$ cat src/rtl/iter_countdown.sv
// iter_countdown: loadable down-counter and iteration sequencer with a start/busy/done handshake.
// Define ITER_COUNTDOWN_AUTO_RELOAD_EN to reload the latched count at each completion.
module iter_countdown #(
  parameter int WIDTH = 6
) (
  input  logic             clk,
  input  logic             rst,
  input  logic             start,
  input  logic [WIDTH-1:0] load_val,
  input  logic             en,
  input  logic             abort,
  output logic [WIDTH-1:0] count,
  output logic             busy,
  output logic             done,
  output logic             step
);
  typedef enum logic {IDLE, RUN} state_e;
  state_e           state_q, state_d;
  logic [WIDTH-1:0] count_q, count_d;
  logic             done_q, done_d;
`ifdef ITER_COUNTDOWN_AUTO_RELOAD_EN
  logic [WIDTH-1:0] load_q, load_d;
`endif
  always_comb begin
    state_d = state_q;
    count_d = count_q;
    done_d  = 1'b0;
`ifdef ITER_COUNTDOWN_AUTO_RELOAD_EN
    load_d  = load_q;
`endif
    case (state_q)
      IDLE: if (start && !abort) begin
        if (load_val != '0) begin
          state_d = RUN;
          count_d = load_val;
`ifdef ITER_COUNTDOWN_AUTO_RELOAD_EN
          load_d  = load_val;
`endif
        end else done_d = 1'b1;
      end
      RUN: if (abort) begin
        state_d = IDLE;
        count_d = '0;
      end else if (en) begin
        if (count_q == WIDTH'(1)) begin
          done_d  = 1'b1;
`ifdef ITER_COUNTDOWN_AUTO_RELOAD_EN
          count_d = load_q;
`else
          state_d = IDLE;
          count_d = '0;
`endif
        end else count_d = count_q - WIDTH'(1);
      end
    endcase
  end
  always_ff @(posedge clk) begin
    if (rst) begin
      state_q <= IDLE;
      count_q <= '0;
      done_q  <= 1'b0;
`ifdef ITER_COUNTDOWN_AUTO_RELOAD_EN
      load_q  <= '0;
`endif
    end else begin
      state_q <= state_d;
      count_q <= count_d;
      done_q  <= done_d;
`ifdef ITER_COUNTDOWN_AUTO_RELOAD_EN
      load_q  <= load_d;
`endif
    end
  end
  assign count = count_q;
  assign busy  = (state_q == RUN);
  assign done  = done_q;
  assign step  = busy & en & ~abort;
endmodule

$ cat config.mk
export PLATFORM = asap7
export DESIGN_NAME = iter_countdown
export DESIGN_NICKNAME = d
export VERILOG_FILES = /design/src/rtl/iter_countdown.sv
export SDC_FILE = /design/constraint.sdc
export NUM_CORES = 1
export LEC_CHECK = 0
export BUFFER_PORTS_ARGS = -buffer_cell BUFx2_ASAP7_75t_R
export CAP_MARGIN = 20
export CORE_MARGIN = 0.5
export CORE_UTILIZATION = 55
export CORNER = BC
export CTS_BUF_LIST = BUFx4_ASAP7_75t_R
export DETAILED_ROUTE_END_ITERATION = 6
export GPL_ROUTABILITY_DRIVEN = 0
export GPL_TIMING_DRIVEN = 0
export PLACE_DENSITY = 0.89
export REMOVE_ABC_BUFFERS = 1
export SETUP_SLACK_MARGIN = 2.0
export SYNTH_ARGS = -nofsm -noshare
export SYNTH_HDL_FRONTEND = slang
export SYNTH_SLANG_ARGS = --single-unit
$ cat constraint.sdc
# times in ps, capacitances in fF
create_clock -name clk -period 295 [get_ports clk]
set_input_delay 0 -clock clk [delete_from_list [all_inputs] [get_ports clk]]
set_output_delay 0 -clock clk [all_outputs]
set_load 1 [all_outputs]
==> run summary, run 1 <==
HPWL Detailed - 132 µm
Post-Route WL - 183 µm
Ant. Diodes - 0
first-pass GRT wire length - 300 µm
nets - 108
Non-Filler Instances - 125
Unique masters post-synth - 29
aggregate global routing overflow - 0
placed instance count - 116
DR WL M3 - 92 µm
crit path DAT - 196 ps
die area - 26.0 µm²
FMAX - 5100 MHz
ys async rst share - 0%
Leakage - 6.50 nW
clock root buffer - BUFx4
status - complete, no violations
clock period minus final worst setup slack - 196 ps
hold path cells - 3
Die W - 5.10 µm
clk buf depth - 2
Rows - 15
class of the most critical setup path - flop to output port
post-CTS setup buffer count - 0
sum of buffers and inverters on the critical path - 1
TritonRoute pass-1 iters - 2
final slew viol count - 0
I/O Pins - 20
synth warn - 1
R2R Setup Slk - 113 ps
Hold WC Path Type - input port to flop
vias per inst - 6.48
H-tree level count - 1
DRC Markers - 0
Starting Density - 56.4%
TritonCTS buffer count - 3
average cell area after synthesis - 0.128 µm²
clk slew on worst S/H paths - 9 ps
Power Density - 11500 nW/µm²
Hold Crit Start - load_val[4]
Slew HR - 73.9%
total track usage - 10.2%
Largest stage delay, worst path - 71 ps
WHS Endpoint - count[4]
nature of the critical path endpoint - output port
Post-DRT Antenna Nets - 0
r2r startpoint - busy
vias in the first global route - 724
Crit path max-delay family - simple AND/OR/NAND/NOR gates
FF+latch count, synth - 8
worst vdd ir - 3030 µV
ys flop type - DFFHQNx1
CP max stage cell - DFFHQNx1
Startpoint Class - flop
Synth Instances - 72
RSZ-0062 raised after global routing - false
Seq/Total Area, Yosys - 25.2%
Setup WS pre-CTS - 113 ps
MaxCap Viol Count - 0
r2r endpoint - count[1]
area post-placement - 10.9 µm²
fin crit share - 66.5%
clock sink count - 8
Final setup viols - 0
Port Buf Inserts - 19
Worst EP required - 295 ps
wire length per cell - 1.46 µm
final cell area excluding filler cells - 11.6 µm²
Fin. Hold Viols - 0
WL M4 - 13 µm
later-pin clock latency in the skew report - 35 ps
actual slew at the worst max-slew pin - 83.4 ps
Fin Clk Skew - 0.741 ps
via count - 810
setup TNS - 0 ps
Worst Path Max Fanout - 11
Core Area - 16.4 µm²
M2 Wirelength - 69 µm
area of the mapped netlist - 9.24 µm²
R2R depth - 4
pin count of the biggest net entering global routing - 12
setup ws final - 98.9 ps
crit-path cells - NOR2x1 > AND2x2 > BUFx2
Area Overhead vs Synth - 26.0%
detailed router's first-iteration violation count - 18
Die Ht - 5.10 µm
# fillers - 83
ratio of cells with drive above 1 in the final layout - 48.4%
CTS tree - done
-- cell families (layout without fill, tap and decap cells) --
family                    count (synthesis)  after routing  share of synthesized area (%)
AOI/OAI and AO/OA                        20             20                           30.9
and+or+nand+nor                          26             26                           27.1
buffers and inverters                    15             38                           11.5
DFF                                       8              8                           25.2
xor gates and xnor gates                  3              3                           5.21
-- worst reg2reg max path, delay by kind of cell (launching register included) --
kind,cells,stage delay [ps]
AND/OR/NAND/NOR,2,76
flip-flops,1,71
AO/OA/AOI/OAI,2,30
-- report_power, final --
part / internal, mW / total, mW / switching, mW
combinational: 0.0238 / 0.0416 / 0.0178
clock: 0.0242 / 0.0383 / 0.0141
sequential: 0.0457 / 0.0537 / 0.00801
-- state kept, by name (all words and copies together), names as in the netlist --
signal	cells
busy	1
count	6
done	1
-- through the flow --
step | hold slack [ps] | power, mW | utilization (%)
finish | 1.09 | 0.134 | 71.0
global route | 1.76 | 0.137 | 71.0
CTS | 1.16 | 0.133 | 71.0
detailed placement | 14.6 | 0.0940 | 66.5
global placement | 14.4 | 0.0934 | 66.5
floorplan | -4.74 | 0.0828 | -
-- Yosys cell counts (3+ instances only) --
cell type	n	share of area [%]
AND2x2	3	2.8
AND4x1	6	6.6
AOI221x1	3	6.6
NAND2x1	4	3.8
INVx1	9	4.3
DFFHQNx1	8	25
AND3x1	3	2.8
BUFx6f	3	4.7
OA211x2	3	3.8
XNOR2x2	3	5.2
-- layout by cell type, fill, tap and decap left out, drive strengths merged, types with 2 or more instances in the layout --
cell type,count
OA21,2
DFFHQN,8
AOI21,2
OAI21,2
AND3,3
NOR2,2
OA211,3
OR2,2
NAND2,4
AOI211,2
BUF,28
AOI22,2
AND4,6
OR3,3
AOI221,3
AND2,3
XNOR2,3
INV,10
-- per-layer routing --
metal	global-route usage [%]	up-vias
M1	-	308
M2	21.6	436
M3	20.6	51
M4	2.02	13
M5	5.32	2
M6	0	0
M7	0	-
-- how the worst max path moves through the flow --
| stage | from | depth (start not counted) | end |
|---|---|---|---|
| 2_1_floorplan | busy | 4 | count[0] |
| 3_3_place_gp | busy | 4 | count[0] |
| 3_5_place_dp | busy | 4 | count[1] |
| 4_1_cts | busy | 3 | step |
| 5_1_grt | busy | 3 | step |
| 6_report | busy | 3 | step |
-- what timing repair did --
action,CTS,global route
endpoints found under the setup margin,0,0
resized for setup,0,0
hold endpoints to repair,7,0
hold buffers,6,0
-- layout make-up --
class                           count  area (µm²)  share of cell area (%)
Clock buffer                        3       0.306                    2.63
Inverter                           10       0.467                    4.01
Multi-Input combinational cell     49        5.85                    50.2
Timing Repair Buffer               25        1.82                    15.6
Sequential cell                     8        2.33                    20.0
Tap cell                           30       0.875                    7.51
No activity file was read; power rests on OpenSTA's default activity.
==> run 2: changes to the inputs <==
- CORE_UTILIZATION: 55 -> 54
- PLACE_DENSITY: 0.89 -> 0.87
- clock period: 295 -> 203 ps (I/O delays scaled with it)
==> run 2 against run 1 <==
Against the previous run:
- cell area rose by 0.50%
- global-route usage shrank 1.6 points
- flip-flop and latch count did not move
- largest cell class unchanged
- critical endpoint unchanged
- count of clock-buffer cells in the layout stayed put
- register-to-register slack lost 85 ps
- core utilization rose by 0.36 points
- clock skew is essentially flat
==> run summary, run 2 (same netlist as run 1, synthesis figures left out) <==
r2r startpoint - busy
Largest stage delay, worst path - 72 ps (+2 ps)
crit-path cells - NOR2x2 > AND2x2 > BUFx2
post-CTS setup buffer count - 0 (unchanged)
clock period minus final worst setup slack - 181 ps
Fin Clk Skew - 0.775 ps (+0.0334 ps)
vias per inst - 6.03 (-6.9%)
Startpoint Class - flop
first-pass GRT wire length - 291 µm (-3.0%)
clock root buffer - BUFx4
hold path cells - 4 (+1)
Worst Path Max Fanout - 11 (unchanged)
Overall Power - 194 µW (+45%)
status - complete, no violations
clk buf depth - 2 (unchanged)
Hold WC Path Type - input port to flop
area of the multi-input gates - 5.90 µm² (+1.0%)
Slew HR - 72.4% (-1.6 points)
max reg flops - 6 (unchanged)
Rows - 15 (unchanged)
post-layout util - 71.4% (+0.36 points)
CTS tree - done
Power Density - 16500 nW/µm² (+44%)
RSZ-0062 raised after global routing - false
r2r endpoint - count[2]
Post-DRT Antenna Nets - 0 (unchanged)
clock sink count - 8 (unchanged)
actual slew at the worst max-slew pin - 88.4 ps (+4.99 ps)
Worst EP required - 203 ps (-92 ps)
FMAX - 5520 MHz
pin count of the biggest net entering global routing - 12 (unchanged)
Ant. Diodes - 0 (unchanged)
Starting Density - 56.4% (unchanged)
R2R Setup Slk - 28 ps (-85 ps)
# fillers - 90 (+8.4%)
Area Overhead vs Synth - 26.7%
later-pin clock latency in the skew report - 34 ps (about the same)
crit path DAT - 181 ps (-15 ps)
nature of the critical path endpoint - output port
die area - 26.4 µm² (+1.5%)
clk slew on worst S/H paths - 9 ps (about the same)
final slew viol count - 0 (unchanged)
Leakage - 6.53 nW (+0.48%)
nets - 108 (unchanged)
Port Buf Inserts - 19 (unchanged)
total track usage - 8.61% (-1.6 points)
worst vdd ir - 4770 µV (+57%)
Post-Route WL - 173 µm (-5.5%)
ratio of cells with drive above 1 in the final layout - 49.5% (+1.1 points)
wire length per cell - 1.38 µm (-5.5%)
Fin. Hold Viols - 0 (unchanged)
HPWL Detailed - 129 µm (-2.7%)
setup TNS - 0 ps (unchanged)
flip-flop and latch area - 2.33 µm² (unchanged)
I/O Pins - 20 (unchanged)
fin crit share - 89.3%
DRC Markers - 0 (unchanged)
via count - 754 (-6.9%)
most common cell after layout, fill and taps aside - BUFx2
Die W - 5.14 µm (+0.75%)
TritonRoute pass-1 iters - 2 (unchanged)
detailed router's first-iteration violation count - 5 (-13)
vias in the first global route - 708 (-2.2%)
H-tree level count - 1 (unchanged)
class of the most critical setup path - flop to output port
WHS Endpoint - busy
most frequent cells in the layout - BUFx2 (25), INVx1 (9), DFFHQNx1 (8), AND4x1 (6), NAND2x1 (4)
Hold Crit Start - en
Hold Slack - 2.29 ps (+1.20 ps)
MaxCap Viol Count - 0 (unchanged)
TritonCTS buffer count - 3 (unchanged)
CP max stage cell - DFFHQNx1
Core Area - 16.4 µm² (unchanged)
Final setup viols - 0 (unchanged)
R2R depth - 3 (-1)
Die Ht - 5.14 µm (+0.75%)
aggregate global routing overflow - 0 (unchanged)
-- run 2: cell count changes in the layout (fill, tap and decap cells not counted) --
cell	delta
NOR2x1	-1
NOR2x2	+1
-- run 2: final cells by class --
cell class              instances  area share (%)
well taps                      30            7.47
clock buffers                   3            2.62
repair buffers                 25            15.6
flip-flops and latches          8            19.9
multi-input cells              49            50.4
inverters                      10            3.99
-- run 2: how the worst max path moves through the flow --
| stage | endpoint | start |
|---|---|---|
| finish | step | busy |
| global placement | count[0] | busy |
| global route | step | busy |
| detailed placement | count[0] | busy |
| CTS | step | busy |
| floorplan | count[0] | busy |
-- run 2: what timing repair did --
action	in CTS	in global routing
hold endpoints to repair	7	0
hold buffers	6	0
setup endpoints to repair	0	1
resized for setup	0	1
-- run 2: metrics by stage --
step	instance area [µm²]	instances	setup WS, ps
finish	11.7	125	21.7
global route	11.7	125	15.9
CTS	11.6	125	7.47
detailed placement	10.9	116	19.0
global placement	10.9	116	20.5
floorplan	8.65	67	34.5
-- run 2: layer usage --
layer | up-vias | wire length [µm] | GRT usage, %
M7 | - | 0 | 0
M1 | 308 | - | -
M6 | 0 | 0 | 0
M5 | 0 | 6 | 3.78
M3 | 44 | 84 | 16.8
M2 | 392 | 70 | 18.7
M4 | 10 | 12 | 2.69
-- run 2: worst max-delay path, delay by kind of cell, from the launching register on --
family	cells	cell delay [ps]
buf+inv	1	13
flops	1	72
simple gates	2	59
-- run 2: report_power, final --
| part | leakage [nW] | switching [mW] | total, mW | internal, mW |
|---|---|---|---|---|
| clock | 0.228 | 0.0198 | 0.0549 | 0.0351 |
| sequential | 1.29 | 0.0114 | 0.0779 | 0.0665 |
| combinational | 5.01 | 0.0260 | 0.0608 | 0.0347 |
==> run 3: changes to the inputs <==
- CAP_MARGIN: 20 -> 15
- CORE_UTILIZATION: 54 -> 48
- PLACE_DENSITY: 0.87 -> 0.83
- REMOVE_ABC_BUFFERS: 1 -> default
- clock period: 203 -> 150 ps (I/O delays scaled with it)
==> run 3 against run 2 <==
Against the previous run:
- worst hold slack lost 0.68 ps
- largest cell class unchanged
- flip-flop and latch count is the same
- count of clock-buffer cells in the layout is the same
- highest routed layer unchanged
- critical path depth grew 2
- critical path type is now flop to flop
- critical endpoint is now count[4]
- setup slack lost 18 ps
- routed wire length grew 13%
- largest power group is now combinational cells
- sequential share of layout area shrank 1.7 points
- non-clock buffer count grew 10
==> run summary, run 3 (same netlist as run 1, synthesis figures left out) <==
R2R depth - 5 (+2)
DRC Markers - 0 (unchanged)
Die W - 5.39 µm (+4.9%)
Fin Clk Skew - 0.681 ps (-0.0932 ps)
aggregate global routing overflow - 0 (unchanged)
TritonCTS buffer count - 3 (unchanged)
Starting Density - 49.5% (-6.8 points)
status - complete, no violations
Int Power - 197 µW (+44%)
TritonRoute pass-1 iters - 1 (-1)
first-pass GRT wire length - 306 µm (+5.2%)
class of the most critical setup path - flop to flop
Rows - 16 (+1)
Worst Setup SP - count[2]
via count - 836 (+11%)
Fin. Hold Viols - 0 (unchanged)
worst setup path end - count[4]
CTS tree - done
Worst Path Max Fanout - 7 (-4)
vias in the first global route - 752 (+6.2%)
max reg flops - 6 (unchanged)
Leakage - 8.22 nW (+26%)
wire length per cell - 1.42 µm (+2.8%)
Area Overhead vs Synth - 39.6%
post-layout util - 69.1% (-2.2 points)
actual slew at the worst max-slew pin - 43.3 ps (-45.1 ps)
clock period minus final worst setup slack - 146 ps
Core Area - 18.7 µm² (+14%)
later-pin clock latency in the skew report - 34 ps (about the same)
Post-DRT Antenna Nets - 0 (unchanged)
clock sink count - 8 (unchanged)
Final setup viols - 0 (unchanged)
worst vdd ir - 9050 µV (+90%)
switching part of the total - 29.3% (-0.30 points)
vias per inst - 6.10 (+1.2%)
Slew HR - 86.5% (+14 points)
Die Ht - 5.39 µm (+4.9%)
Synth Net Count - 83
Hold WC Path Type - input port to flop
H-tree level count - 1 (unchanged)
R2R Setup Slk - 4 ps (-24 ps)
Worst EP required - 182 ps (-21 ps)
final slew viol count - 0 (unchanged)
Post-Route WL - 195 µm (+13%)
most frequent cells in the layout - BUFx2 (24), INVx1 (9), BUFx3 (7), DFFHQNx1 (7), AND4x1 (6)
Clock power frac - 26.8% (-1.6 points)
ratio of cells with drive above 1 in the final layout - 55.2% (+5.8 points)
pin count of the biggest net entering global routing - 9 (-3)
MaxCap Viol Count - 0 (unchanged)
Startpoint Class - flop
Hold Crit Start - load_val[4]
total track usage - 8.59% (-0.027 points)
I/O Pins - 20 (unchanged)
setup TNS - 0 ps (unchanged)
Ant. Diodes - 0 (unchanged)
nets - 118 (+9.3%)
setup ws final - 3.53 ps (-18.2 ps)
Setup WS pre-CTS - -5.18 ps (-24.1 ps)
nature of the critical path endpoint - flop
fin crit share - 97.6%
r2r startpoint - count[2]
crit path DAT - 178 ps (-3 ps)
clk buf depth - 2 (unchanged)
Combinational Power Share - 38.3% (+6.9 points)
RSZ-0062 raised after global routing - true
r2r endpoint - count[4]
most common cell after layout, fill and taps aside - BUFx2
Power Density - 21600 nW/µm² (+30%)
die area - 29.0 µm² (+10%)
Port Buf Inserts - 18 (-1)
detailed router's first-iteration violation count - 0 (-5)
switching power - 81.5 µW (+42%)
FMAX - 6830 MHz
HPWL Detailed - 129 µm (+0.47%)
Seq pwr share - 34.9% (-5.3 points)
clock root buffer - BUFx4
clk slew on worst S/H paths - 9 ps (about the same)
## run 3: cell count changes in the layout (fill, tap and decap cells not counted)
| cell | before | now |
|---|---|---|
| BUFx6f | 0 | 4 |
| BUFx2 | 25 | 24 |
| DFFHQNx1 | 8 | 7 |
| DFFHQNx2 | 0 | 1 |
| BUFx3 | 0 | 7 |
## run 3: worst min-delay path by stage
| stage | to | slack (ps) | cells past startpoint |
|---|---|---|---|
| after floorplan | count[2] | 6 | 2 |
| after global placement | count[0] | 12 | 2 |
| after detailed placement | count[0] | 12 | 2 |
| after CTS | count[4] | 1 | 3 |
| after global routing | count[4] | 2 | 3 |
| final | count[4] | 2 | 3 |
## run 3: per-layer routing
layer	vias to the layer above	routed length [µm]	share of wire [%]	GRT usage [%]
M6	0	0	0	0
M2	436	69	35	18.0
M5	0	12	6.2	5.21
M7	-	0	0	0
M3	52	95	49	17.7
M4	19	17	8.7	0.762
M1	329	-	-	-
## run 3: worst max-delay path, cell delays in order, from the launching register on
cell,delay (ps)
DFFHQNx1,35
BUFx3,19
AND4x1,24
XNOR2x2,25
AO22x1,18
OA211x2,22
## run 3: area by class of cell
type                    count  area [µm²]
plain buffers               5       0.612
clock buffers               3       0.306
fillers                    91        5.76
inverters                  10       0.467
multi-input cells          49        5.90
flip-flops and latches      8        2.35
well taps                  32       0.933
repair buffers             30        2.33
## run 3: power by group through the flow
stage	combinational (mW)	sequential, mW	clock (mW)
floorplan	0.0749	0.0978	0
global placement	0.0942	0.0984	0
detailed placement	0.0947	0.0986	0
CTS	0.101	0.0966	0.0743
global route	0.111	0.0972	0.0781
finish	0.107	0.0969	0.0746
## run 3: through the flow
step                hold WS, ps  total power [mW]  cells  instance area (µm²)
floorplan                  5.90             0.173     72                 9.26
global placement           12.0             0.193    122                 11.5
global route               1.54             0.286    137                 12.9
finish                     1.61             0.278    137                 12.9
CTS                        1.25             0.272    134                 12.6
detailed placement         12.4             0.193    122                 11.5
## run 3: what timing repair did
| action | in CTS | in global routing |
|---|---|---|
| hold buffers | 6 | 0 |
| setup endpoints to repair | 2 | 3 |
| resized for setup | 1 | 1 |
| setup buffers | 3 | 3 |
| hold endpoints to repair | 7 | 0 |
| pin swaps | 2 | 2 |
